$ cat config.mk
export PLATFORM = asap7
export DESIGN_NAME = serial_adder_flat
export DESIGN_NICKNAME = d
export VERILOG_FILES = /design/src/rtl/serial_adder_if.sv /design/src/rtl/serial_adder.sv /design/src/flat_wrapper.sv
export SDC_FILE = /design/constraint.sdc
export NUM_CORES = 1
export LEC_CHECK = 0
export ABC_AREA = 0
export ABC_CLOCK_PERIOD_IN_PS = 250
export BUFFER_PORTS_ARGS = -buffer_cell BUFx2_ASAP7_75t_R
export CAP_MARGIN = 20
export CELL_PAD_IN_SITES_DETAIL_PLACEMENT = 0
export CELL_PAD_IN_SITES_GLOBAL_PLACEMENT = 1
export CORE_MARGIN = 1
export CORE_UTILIZATION = 25
export CORNER = TC
export DETAILED_ROUTE_END_ITERATION = 8
export MAX_ROUTING_LAYER = M5
export PLACE_DENSITY = 0.55
export SLEW_MARGIN = 20
export SYNTH_ARGS = -nofsm -noshare
export SYNTH_HDL_FRONTEND = slang
export SYNTH_SLANG_ARGS = --single-unit
$ cat constraint.sdc
# times in ps, capacitances in fF
create_clock -name clk -period 250 [get_ports clk]
set_input_delay 25 -clock clk [delete_from_list [all_inputs] [get_ports clk]]
set_output_delay 25 -clock clk [all_outputs]
set_load 2 [all_outputs]
$ cat src/rtl/serial_adder_if.sv
// Operand/result bundle for the bit-serial adder.
// Requester side uses the master modport, the adder uses the slave modport.
// When SERIAL_ADDER_SUB_EN is defined the bundle also carries the 'sub' select.
interface serial_adder_if #(
   parameter int WIDTH = 4
);
   logic             start;
   logic [WIDTH-1:0] a;
   logic [WIDTH-1:0] b;
   logic             cin;
`ifdef SERIAL_ADDER_SUB_EN
   logic             sub;
`endif
   logic             busy;
   logic             done;
   logic [WIDTH-1:0] sum;
   logic             cout;

`ifdef SERIAL_ADDER_SUB_EN
   modport master (output start, output a, output b, output cin, output sub,
                   input busy, input done, input sum, input cout);
   modport slave  (input start, input a, input b, input cin, input sub,
                   output busy, output done, output sum, output cout);
`else
   modport master (output start, output a, output b, output cin,
                   input busy, input done, input sum, input cout);
   modport slave  (input start, input a, input b, input cin,
                   output busy, output done, output sum, output cout);
`endif
endinterface

$ cat src/rtl/serial_adder.sv
// Bit-serial WIDTH-bit adder: one full-adder bit per clock, LSB first, with the
// carry held in a flip-flop between cycles. {cout,sum} = a + b + cin.
// Optional feature macro: SERIAL_ADDER_SUB_EN adds a 'sub' select that latches
// ~b with an initial carry of 1, giving a - b (cout=1 means no borrow).
// Reset is synchronous and active-low.
module serial_adder #(
   parameter int WIDTH = 4
) (
   input  logic           clk,
   input  logic           rst_n,
   serial_adder_if.slave  bus
);

   localparam int CW = $clog2(WIDTH) + 1;

   typedef enum logic [1:0] {
      S_IDLE = 2'd0,
      S_RUN  = 2'd1,
      S_DONE = 2'd2
   } state_t;

   state_t           state_q,  state_d;
   logic [WIDTH-1:0] a_sh_q,   a_sh_d;
   logic [WIDTH-1:0] b_sh_q,   b_sh_d;
   logic [WIDTH-1:0] sum_sh_q, sum_sh_d;
   logic [WIDTH-1:0] sum_q,    sum_d;
   logic             carry_q,  carry_d;
   logic             cout_q,   cout_d;
   logic [CW-1:0]    cnt_q,    cnt_d;

   logic             s_bit_s;
   logic             c_bit_s;
   logic             load_s;
   logic [WIDTH-1:0] b_load_s;
   logic             carry_load_s;

   // Majority of three bits: the carry out of a one-bit full adder.
   function automatic logic maj3(input logic x, input logic y, input logic z);
      return (x & y) | (x & z) | (y & z);
   endfunction

   // Operand capture values, including the optional subtract transform.
   always_comb begin
`ifdef SERIAL_ADDER_SUB_EN
      b_load_s     = bus.sub ? ~bus.b : bus.b;
      carry_load_s = bus.sub ? 1'b1 : bus.cin;
`else
      b_load_s     = bus.b;
      carry_load_s = bus.cin;
`endif
   end

   // Next-state logic: sequencing, serial full-adder step and result capture.
   always_comb begin
      state_d  = state_q;
      a_sh_d   = a_sh_q;
      b_sh_d   = b_sh_q;
      sum_sh_d = sum_sh_q;
      sum_d    = sum_q;
      carry_d  = carry_q;
      cout_d   = cout_q;
      cnt_d    = cnt_q;
      load_s   = 1'b0;
      s_bit_s  = a_sh_q[0] ^ b_sh_q[0] ^ carry_q;
      c_bit_s  = maj3(a_sh_q[0], b_sh_q[0], carry_q);

      case (state_q)
         S_IDLE: begin
            if (bus.start) begin
               load_s  = 1'b1;
               state_d = S_RUN;
            end else begin
               state_d = S_IDLE;
            end
         end
         S_RUN: begin
            // start is deliberately ignored here
            carry_d  = c_bit_s;
            a_sh_d   = a_sh_q >> 1;
            b_sh_d   = b_sh_q >> 1;
            sum_sh_d = sum_sh_q >> 1;
            sum_sh_d[WIDTH-1] = s_bit_s;
            cnt_d    = cnt_q + CW'(1);
            if (cnt_q == CW'(WIDTH - 1)) begin
               // result registers only ever see a complete sum
               sum_d   = sum_sh_d;
               cout_d  = c_bit_s;
               state_d = S_DONE;
            end else begin
               state_d = S_RUN;
            end
         end
         S_DONE: begin
            if (bus.start) begin
               load_s  = 1'b1;
               state_d = S_RUN;
            end else begin
               state_d = S_IDLE;
            end
         end
         default: begin
            state_d = S_IDLE;
         end
      endcase

      if (load_s) begin
         a_sh_d   = bus.a;
         b_sh_d   = b_load_s;
         carry_d  = carry_load_s;
         cnt_d    = '0;
         sum_sh_d = '0;
      end else begin
         cnt_d    = cnt_d;
      end
   end

   // State and datapath registers with synchronous active-low reset.
   always_ff @(posedge clk) begin
      if (!rst_n) begin
         state_q  <= S_IDLE;
         a_sh_q   <= '0;
         b_sh_q   <= '0;
         sum_sh_q <= '0;
         sum_q    <= '0;
         carry_q  <= 1'b0;
         cout_q   <= 1'b0;
         cnt_q    <= '0;
      end else begin
         state_q  <= state_d;
         a_sh_q   <= a_sh_d;
         b_sh_q   <= b_sh_d;
         sum_sh_q <= sum_sh_d;
         sum_q    <= sum_d;
         carry_q  <= carry_d;
         cout_q   <= cout_d;
         cnt_q    <= cnt_d;
      end
   end

   // Status flags are decoded straight from the state register.
   assign bus.busy = (state_q == S_RUN);
   assign bus.done = (state_q == S_DONE);
   assign bus.sum  = sum_q;
   assign bus.cout = cout_q;

endmodule
$ cat src/flat_wrapper.sv
// flat-port wrapper written by rule: the top's interface ports become plain ports
module serial_adder_flat 
#(
   parameter int WIDTH = 4
)
  (clk, rst_n, bus_start, bus_a, bus_b, bus_cin, bus_busy, bus_done, bus_sum, bus_cout);
  serial_adder_if #(.WIDTH(WIDTH)) bus_i ();
  input  logic clk;
  input  logic rst_n;
  input wire logic [$bits(bus_i.start)-1:0] bus_start;
  input wire logic [$bits(bus_i.a)-1:0] bus_a;
  input wire logic [$bits(bus_i.b)-1:0] bus_b;
  input wire logic [$bits(bus_i.cin)-1:0] bus_cin;
  output wire logic [$bits(bus_i.busy)-1:0] bus_busy;
  output wire logic [$bits(bus_i.done)-1:0] bus_done;
  output wire logic [$bits(bus_i.sum)-1:0] bus_sum;
  output wire logic [$bits(bus_i.cout)-1:0] bus_cout;
  assign bus_i.start = bus_start;
  assign bus_i.a = bus_a;
  assign bus_i.b = bus_b;
  assign bus_i.cin = bus_cin;
  assign bus_busy = bus_i.busy;
  assign bus_done = bus_i.done;
  assign bus_sum = bus_i.sum;
  assign bus_cout = bus_i.cout;
  serial_adder #(.WIDTH(WIDTH)) u_core (.clk(clk), .rst_n(rst_n), .bus(bus_i));
endmodule
### Word level (Yosys, flattened, before mapping)

Index checks and enable logic that the tools add are counted.

* mux-type cells: 11
* bitwise operators: 8
* reduce and logical (&&, ||, !) cells: 5
* eq/ne operators: 3
* add/sub/neg operators: 1

Operators with widths (count)
* $mux W4: 4
* $mux W1: 5
* $pmux W2 S2: 1
* $reduce_or A2 Y1: 2
* $add A3 B1 Y3 const B: 1
* $and A1 B1 Y1: 3
* $eq A3 B2 Y1 const B: 1
* $eq A2 B1 Y1 const B: 1
* $eq A2 B2 Y1 const B: 1
* $logic_not A2 Y1: 1
* $mux W2: 1
* $or A1 B1 Y1: 2
* $reduce_and A2 Y1: 1
* $reduce_bool A2 Y1: 1
* $xor A1 B1 Y1: 2
* $not A1 Y1: 1

* flip-flop bits (word level): 23
* logic and storage cells: 36
* output and inout port bits: 7

### Longest topological paths before layout

Gate-level depths: netlist of the first run.

* depth in word-level cells: 5
* gate-level depth with buffers: 5

### Worst setup path after synthesis of the first run

OpenSTA, ideal clock, no wires.

* path kind: reg-to-reg
* start point: register u_core.b_sh_q[0]
* end point: register u_core.sum_q[3] (netlist: u_core.bus.sum[3])
* clock period less this slack: 200.1 ps
* cell stages (with the launch flop): 6
* slack: 49.9 ps
* arrival time: 193.3 ps
* cells stage by stage: DFFHQNx1 > INVx1 > FAx1 > INVx1 > OR5x1 > OA211x2

* word-level cells in the longest chain between the ends: 2

RTL lines
* start: declaration: line serial_adder.sv:24 `logic [WIDTH-1:0] b_sh_q, b_sh_d;`
* start signal: assignment: line serial_adder.sv:131 `b_sh_q <= b_sh_d;`
* $xor A1 B1 Y1 (2 in series): line serial_adder.sv:64 `s_bit_s = a_sh_q[0] ^ b_sh_q[0] ^ carry_q;`
* end signal: assignment: line serial_adder.sv:133 `sum_q <= sum_d;`
* end: declaration: line serial_adder.sv:26 `logic [WIDTH-1:0] sum_q, sum_d;`

Every way passes these cells.
A chain may end at the register's enable or synchronous reset.

### Worst setup path in the final report of the first run

* start point: register u_core.state_q[1]
* end point: output bus_done

* word-level cells in the longest chain between the ends: 1

RTL lines
* start: declaration: line serial_adder.sv:22 `state_t state_q, state_d;`
* start signal: assignment: line serial_adder.sv:129 `state_q <= state_d;`
* $eq A2 B2 Y1: line serial_adder.sv:142 `assign bus.done = (state_q == S_DONE);`
* end: declaration: line flat_wrapper.sv:15 `output wire logic [$bits(bus_i.done)-1:0] bus_done;`

Every way passes these cells.

==> results of run 1 <==
[metal layers]
metal | GRT usage [%] | vias up | part of all wire (%)
M5 | 1.34 | 0 | 3.2
M6 | - | 0 | 0
M1 | - | 452 | -
M4 | 1.62 | 10 | 7.4
M7 | - | - | 0
M2 | 8.26 | 569 | 43
M3 | 7.17 | 54 | 46
[sequential cells by signal (all words and copies together), names as in the netlist]
name,count
u_core.a_sh_q,4
u_core.b_sh_q,4
u_core.bus.cout,1
u_core.bus.sum,4
u_core.carry_q,1
u_core.cnt_q,3
u_core.state_q,2
u_core.sum_sh_q,3
[cell usage in the layout (no fill, tap or decap), types with 3 or more instances in the layout]
cell      count
INVx1        23
OA21x2        8
NAND2x1       3
OR5x1         5
AND2x2        5
BUFx2        23
OA211x2      17
AO32x1        6
DFFHQNx1     21
BUFx3         4
AO21x1        6
OR3x1         5
[synthesized netlist by cell type, types with 2 or more instances]
master | count | share of area [%]
OA211x2 | 17 | 13
INVx1 | 24 | 6.8
AND2x2 | 5 | 2.8
BUFx2 | 2 | 0.95
OR5x1 | 5 | 3.8
BUFx6f | 2 | 1.9
OR3x1 | 5 | 2.8
DFFHQNx1 | 22 | 42
AO32x1 | 6 | 4.5
AO21x1 | 6 | 3.4
NAND2x1 | 3 | 1.7
OA21x2 | 8 | 5.3
[worst max-delay path, cell delays in order, from the launching register on]
cell,delay (ps)
DFFHQNx2,88
INVx4,30
AND2x2,25
BUFx2,20
[repair_timing]
action	in CTS	in global routing
resized for setup	1	2
setup endpoints to repair	1	2
hold buffers	0	2
endpoints found under the hold margin	0	2
cloned	0	0
[path summary, 6_finish.rpt]
check                         start  depth (start not counted)           endpoint
setup / recovery  u_core.state_q[1]                          3           bus_done
hold / removal             bus_b[2]                          3   u_core.b_sh_q[2]
setup reg to reg   u_core.b_sh_q[0]                          5  u_core.bus.sum[3]
hold reg to reg     u_core.bus.cout                          2    u_core.bus.cout
[through the flow]
stage,cells,instance area [sq um]
after floorplan,116,15.4
after global placement,188,18.1
after detailed placement,188,18.1
after CTS,192,18.4
after global routing,194,18.6
final,194,18.6
[power breakdown]
part	leakage (nW)	internal, mW	total (mW)	switching, mW
clock network	0.281	0.0142	0.0481	0.0339
logic	10.7	0.0189	0.0363	0.0175
registers	4.95	0.110	0.113	0.00219
[layout make-up]
cell class	count	area, sq um
multi-input cells	63	7.25
repair buffers	24	1.81
fillers	301	40.2
inverters	25	1.15
well taps	56	1.63
flip-flops and latches	22	6.43
clock inverters	1	0.0729
clock buffers	3	0.219
[cell families (layout without fill, tap and decap cells)]
group | count (synthesis) | in the layout
AO/OA/AOI/OAI | 39 | 39
adder cells (fa/ha/maj) | 1 | 1
buffers and inverters | 31 | 53
flip-flops | 22 | 22
AND/OR/NAND/NOR | 23 | 23
==> results by group, run 1 <==
Die
  • Die area: 97.1 sq um
  • Chip height: 9.86 um
  • IO Pins: 19
  • Width of the die: 9.86 um
  • Initial Utilization: 26.2%
  • Core region area: 58.8 sq um
  • Row count: 28

Route
  • Vias post-DR: 1085
  • Antenna Nets Post-Route: 0
  • M4 routed wirelength: 21 um
  • Drt drc: 0
  • DR vias/cell: 5.59
  • First drt pass iteration count: 4
  • Routed WL per cell: 1.46 um
  • Initial drt markers: 34
  • DR WL M3: 131 um
  • Total Wirelength: 283 um
  • M2 Routed Length: 121 um

Critical path
  • Flop-to-flop setup slack: 38 ps
  • Crit end category: output pin
  • Worst EP arrival: 214 ps
  • Required @ worst endpoint: 225 ps
  • Setup CP Type: reg -> out
  • Critical path peak fanout: 17
  • Startpoint type of the worst setup path: flop

Synthesis
  • Syn Area/Cell: 0.133 sq um
  • Post-Synthesis Cells: 116
  • Sequential-to-total area share from yosys stat: 41.6%
  • Cell variety after synth: 23
  • Largest family of logic cells by synthesized area: compound AO/OA/AOI/OAI gates
  • Yosys warnings: 1
  • Adder-Cell Fraction of Synth Area: 1.32%
  • Ys async rst share: 0%
  • Top_reg_cell synth: DFFHQNx1
  • Mapped cell area: 15.4 sq um
  • XOR/XNOR share of the synthesized area: 0%
  • Seq cells post-synth: 22
  • Simple-Gate Fraction of Synth Area: 16.6%
  • Area fraction in compound gates after synthesis: 29.0%
  • Syn_nets: 129

Placement
  • Pre-CTS WS: 38.5 ps
  • HPWL after DPL: 213 um
  • Port bufs: 18
  • Gpl congestion: 0.528

Timing
  • Final worst path period need: 239 ps
  • Endpoints failing hold: 0
  • Max-slew headroom at the worst pin: 83.1%
  • Final worst slack: 11.4 ps
  • Max Clock Freq: 4190 MHz
  • Worst Clk Skew: 5.64 ps
  • Final Cycle Share: 95.5%
  • Hold WS: 6.70 ps
  • RSZ-0062 raised after global routing: false
  • Setup_tns: 0 ps
  • Slew Limit Fails: 0
  • Final setup viols: 0
  • Slew @ Worst Pin: 54.0 ps

Clock tree
  • Clock latency on the worst-skew pair: 50 ps
  • Post-CTS setup buffer count: 0
  • Clock slew at reported path FFs: 38 ps
  • CTS Sinks: 22
  • CTS root buf: BUFx2
  • Max Root-Sink Buffers: 2
  • CTS tree: built
  • H-tree Lvls: 1
  • CTS buffer count: 3

Final layout
  • Nets: 152
  • ANT cells: 0
  • Final core occ: 31.6%
  • Area grow syn2layout: 20.3%
  • Fraction of layout cells with a size suffix above 1: 48.6%

Power
  • Overall Power: 0.197 mW
  • Max IR drop VDD: 0.00280 V
  • Pwr/cell area: 10600 nW/um^2
  • LEAKAGE: 15.9 nW

Global routing
  • Vias in the first global route: 1065
  • Largest net degree at the start of global routing: 18
  • First-pass GRT wire length: 470 um
  • Total track usage: 4.90%
  • GR Overflow Total: 0

Min path
  • Worst Hold Class: in -> reg

Run
  • Total of max-cap violations: 0

Status
  • Status: finished, final reports clean
Note: power is estimated with default switching activity, not from simulation.
==> run 2, diff against run 1 <==
- ABC_CLOCK_PERIOD_IN_PS: 250 -> 270
- clock period: 250 -> 270 ps (I/O delays scaled with it)
==> run 2 against run 1 <==
Against the previous run: worst setup slack better by 11 ps; sequential cell count stayed put; count of clock-buffer cells in the layout stayed put; clock skew is 1.5 ps lower; sequential share of layout area is 0.30 points higher; total power is 9.2% lower; hold slack worse by 2.5 ps.
==> results by group, run 2 (synthesis results as in run 1) <==
Timing
  • Slew @ Worst Pin: 66.7 ps
  • Final Cycle Share: 91.8%
  • Final setup viols: 0
  • Final worst path period need: 248 ps
  • Slew Limit Fails: 0
  • Worst Clk Skew: 4.09 ps
  • Endpoints failing hold: 0
  • Setup_tns: 0 ps
  • Max-slew headroom at the worst pin: 79.2%
  • Max Clock Freq: 4030 MHz
  • Hold WS: 4.21 ps
  • RSZ-0062 raised after global routing: false

Clock tree
  • Clock latency on the worst-skew pair: 48 ps
  • H-tree Lvls: 1
  • Max Root-Sink Buffers: 2
  • CTS tree: built
  • CTS root buf: BUFx2
  • Clock slew at reported path FFs: 38 ps
  • CTS buffer count: 3
  • Post-CTS setup buffer count: 0
  • CTS Sinks: 22

Critical path
  • Slowest Stage Delay on Critical Path: 84 ps
  • Worst path cell trace: INVx2, NAND2x1, INVx1, BUFx2
  • Crit end category: output pin
  • Required @ worst endpoint: 243 ps
  • Worst EP arrival: 221 ps
  • Crit-path slowest cell: DFFHQNx2
  • Critical path peak fanout: 7
  • Startpoint type of the worst setup path: flop
  • Setup CP Type: reg -> out
  • CP Launch Point: u_core.state_q[0]
  • Reg2reg start: u_core.b_sh_q[0]

Power
  • Max IR drop VDD: 0.00214 V
  • Psw: 0.0475 mW
  • LEAKAGE: 15.7 nW
  • Clock Power Share: 22.8%
  • Comb pwr share: 18.6%
  • Sw frac: 26.6%
  • Pwr/cell area: 9720 nW/um^2
  • Pint: 0.131 mW
  • Flop pwr share: 58.7%
  • Overall Power: 0.179 mW

Die
  • Core region area: 58.8 sq um
  • Row count: 28
  • Width of the die: 9.86 um
  • IO Pins: 19
  • Chip height: 9.86 um
  • Die area: 97.1 sq um
  • Initial Utilization: 26.2%

Global routing
  • GR Overflow Total: 0
  • Largest net degree at the start of global routing: 18
  • First-pass GRT wire length: 489 um
  • Vias in the first global route: 1038
  • Total track usage: 5.12%

Final layout
  • Register Area: 6.43 sq um
  • Commonest non-fill, non-tap cells in the layout: 23 x INVx1, 22 x BUFx2, 21 x DFFHQNx1
  • Area grow syn2layout: 19.3%
  • Area of the multi-input gates: 7.25 sq um
  • Fill cell count: 295
  • Final Cell Area: 18.4 sq um
  • Fraction of layout cells with a size suffix above 1: 47.8%
  • Most common cell after layout, fill and taps aside: INVx1
  • Final core occ: 31.3%
  • Nets: 151
  • ANT cells: 0

Route
  • Drt drc: 0
  • Vias post-DR: 1107
  • M4 routed wirelength: 24 um
  • Routed WL per cell: 1.54 um
  • DR WL M3: 127 um
  • Total Wirelength: 296 um
  • DR vias/cell: 5.77
  • Antenna Nets Post-Route: 0
  • M2 Routed Length: 132 um
  • Initial drt markers: 29
  • First drt pass iteration count: 3

Run
  • Total of max-cap violations: 0

Min path
  • Hold path start: bus_a[3]
  • Worst Hold Class: in -> reg

Placement
  • Port bufs: 18
  • HPWL after DPL: 221 um
  • Placed Area: 18.1 sq um
  • Gpl congestion: 0.536

Status
  • Status: finished, final reports clean
run 2: cell types whose count changed in the layout (fill, tap and decap cells not counted), sizes merged:
cell | before | now
BUF | 27 | 26
INV | 26 | 25
run 2: final cells by class:
type,instances,share of cell area (%)
inverters,25,6.18
flip-flops and latches,22,34.9
clock buffers,3,1.19
multi-input cells,63,39.4
repair buffers,23,9.43
well taps,56,8.87
run 2: layer usage:
metal / vias to the layer above / global-route usage [%] / share of wire [%]
M5: 0 / 1.69 / 3.7
M7: - / - / 0
M3: 51 / 7.07 / 43
M1: 449 / - / -
M4: 13 / 1.25 / 8.1
M2: 594 / 9.26 / 45
M6: 0 / - / 0
run 2: path summary, 6_finish.rpt:
check / to / slack, ps / cells past startpoint
min reg2reg: u_core.bus.sum[1] / 75 / 2
min: u_core.a_sh_q[3] / 4 / 2
max reg2reg: u_core.bus.sum[3] / 49 / 5
max: bus_busy / 22 / 4
run 2: timing repair:
action	in CTS	in global routing
hold buffers	0	1
endpoints found under the setup margin	1	1
hold endpoints to repair	0	1
pin swaps	0	0
resized for setup	1	1
run 2: power groups by stage:
stage	clock, mW	combinational (mW)	sequential, mW
global route	0.0442	0.0349	0.105
detailed placement	0	0.0328	0.109
floorplan	0	0.0276	0.108
CTS	0.0411	0.0330	0.105
finish	0.0407	0.0332	0.105
global placement	0	0.0329	0.109
run 2: worst max-delay path, delay by kind of cell, from the launching register on:
kind / cells / cell delay (ps)
flip-flops: 1 / 84
buffers and inverters: 3 / 67
AND/OR/NAND/NOR: 1 / 21
run 2: metrics by stage:
step,worst slack [ps],std cells
after CTS,3.80,191
final,22.0,192
after global placement,52.7,188
after detailed placement,47.7,188
after global routing,9.30,192
after floorplan,69.9,116
==> run 3, diff against run 2 <==
- PLACE_DENSITY: 0.55 -> 0.56
- REMOVE_ABC_BUFFERS: unset -> 1
==> run 3 against run 2 <==
Against the previous run: clock power rose by 20%; worst setup slack improved by 5.3 ps; cell count rose by 1.6%; count of clock-buffer cells in the layout rose by 1; routed wire length rose by 0.68%; register-to-register slack improved by 10 ps; highest routed layer unchanged; first-iteration DRC count fell by 28%; critical path depth did not move; non-clock buffer count rose by 2.
==> results by group, run 3 (synthesis results as in run 1) <==
Die
  • Chip height: 9.86 um
  • Core region area: 58.8 sq um
  • IO Pins: 19
  • Die area: 97.1 sq um
  • Initial Utilization: 26.2%
  • Row count: 28
  • Width of the die: 9.86 um

Route
  • Total Wirelength: 298 um
  • M4 routed wirelength: 25 um
  • DR vias/cell: 5.70
  • DR WL M3: 127 um
  • Vias post-DR: 1112
  • Antenna Nets Post-Route: 0
  • M2 Routed Length: 140 um
  • First drt pass iteration count: 2
  • Initial drt markers: 21
  • Drt drc: 0
  • Routed WL per cell: 1.53 um

Clock tree
  • Hold_buf cts: 0
  • Clock slew at reported path FFs: 40 ps
  • CTS root buf: BUFx2
  • CTS Sinks: 22
  • H-tree Lvls: 1
  • Max Root-Sink Buffers: 2
  • CTS buffer count: 3
  • CTS tree: built
  • Clock latency on the worst-skew pair: 49 ps

Final layout
  • Most common cell after layout, fill and taps aside: INVx1
  • Fraction of layout cells with a size suffix above 1: 48.2%
  • Nets: 153
  • Fill cell count: 291
  • ANT cells: 0
  • Commonest non-fill, non-tap cells in the layout: 24 x INVx1, 21 x BUFx2, 21 x DFFHQNx1
  • Final Cell Area: 18.7 sq um
  • Area grow syn2layout: 21.2%
  • Final core occ: 31.8%
  • Final non-filler cell total: 195

Critical path
  • Worst EP arrival: 216 ps
  • Worst path cell trace: BUFx3, NAND2x1, INVx1, BUFx2
  • Flop-to-flop setup slack: 59 ps
  • Required @ worst endpoint: 243 ps
  • WP depth: 4
  • Critical Path Sink: bus_busy
  • Slowest Stage Delay on Critical Path: 69 ps
  • R2R Path End: u_core.bus.sum[3]
  • CP Buf/Inv Count: 3
  • Reg2reg path depth: 5
  • Crit end category: output pin
  • Critical path's top delay family: buffers and inverters
  • Startpoint type of the worst setup path: flop
  • Critical path peak fanout: 10
  • Setup CP Type: reg -> out
  • CP Launch Point: u_core.state_q[1]
  • Crit-path slowest cell: DFFHQNx2
  • Reg2reg start: u_core.b_sh_q[0]

Global routing
  • First-pass GRT wire length: 488 um
  • Total track usage: 5.13%
  • Largest net degree at the start of global routing: 18
  • GR Overflow Total: 0
  • Vias in the first global route: 996

Power
  • Overall Power: 0.187 mW
  • LEAKAGE: 16.3 nW
  • Pwr/cell area: 10000 nW/um^2
  • Max IR drop VDD: 0.00217 V

Placement
  • Placed insts: 188
  • Port bufs: 18
  • Gpl congestion: 0.532
  • HPWL after DPL: 212 um
  • Placed Area: 18.1 sq um
  • Pre-CTS WS: 53.0 ps

Timing
  • Max Clock Freq: 4120 MHz
  • RSZ-0062 raised after global routing: false
  • Final setup viols: 0
  • Worst Clk Skew: 4.66 ps
  • Slew Limit Fails: 0
  • Final Cycle Share: 89.9%
  • Max-slew headroom at the worst pin: 82.4%
  • Final worst path period need: 243 ps
  • Slew @ Worst Pin: 56.4 ps
  • Setup_tns: 0 ps
  • Final worst slack: 27.4 ps
  • Hold WS: 3.57 ps
  • Endpoints failing hold: 0

Run
  • Total of max-cap violations: 0

Min path
  • Worst Hold Class: in -> reg

Status
  • Status: finished, final reports clean
-- run 3: how the worst min path moves through the flow --
| stage | from | end | slack (ps) | cells after the start |
|---|---|---|---|---|
| after floorplan | rst_n | u_core.a_sh_q[0] | 30 | 1 |
| after CTS | bus_a[3] | u_core.a_sh_q[3] | 2 | 2 |
| after global routing | bus_a[3] | u_core.a_sh_q[3] | 0.09 | 2 |
| after global placement | bus_a[3] | u_core.a_sh_q[3] | 63 | 2 |
| final | bus_a[3] | u_core.a_sh_q[3] | 4 | 2 |
| after detailed placement | bus_b[3] | u_core.b_sh_q[3] | 63 | 2 |
-- run 3: routing by layer --
layer  track usage (%)  share of wire [%]  up-vias
M7                   -                  0        -
M6                   -                  0        0
M5               0.650                1.3        0
M4                2.16                8.4        4
M3                7.04                 43       53
M2                9.43                 47      601
M1                   -                  -      454
-- run 3: what timing repair did --
item / CTS / global route
setup endpoints to repair: 1 / 1
gates cloned: 0 / 0
gates resized for setup: 0 / 1
pin swaps: 0 / 0
hold endpoints to repair: 0 / 0
setup buffers: 1 / 2
-- run 3: cell type report --
cell class	count	area, sq um	area share [%]
Inverter	25	1.12	6.01
Multi-Input combinational cell	63	7.25	38.8
Sequential cell	22	6.43	34.4
Clock buffer	4	0.335	1.79
Tap cell	56	1.63	8.74
Timing Repair Buffer	25	1.92	10.3
-- run 3: where the power goes --
group / switching (mW) / internal (mW)
registers: 0.00183 / 0.102
logic: 0.0164 / 0.0175
clock network: 0.0307 / 0.0183
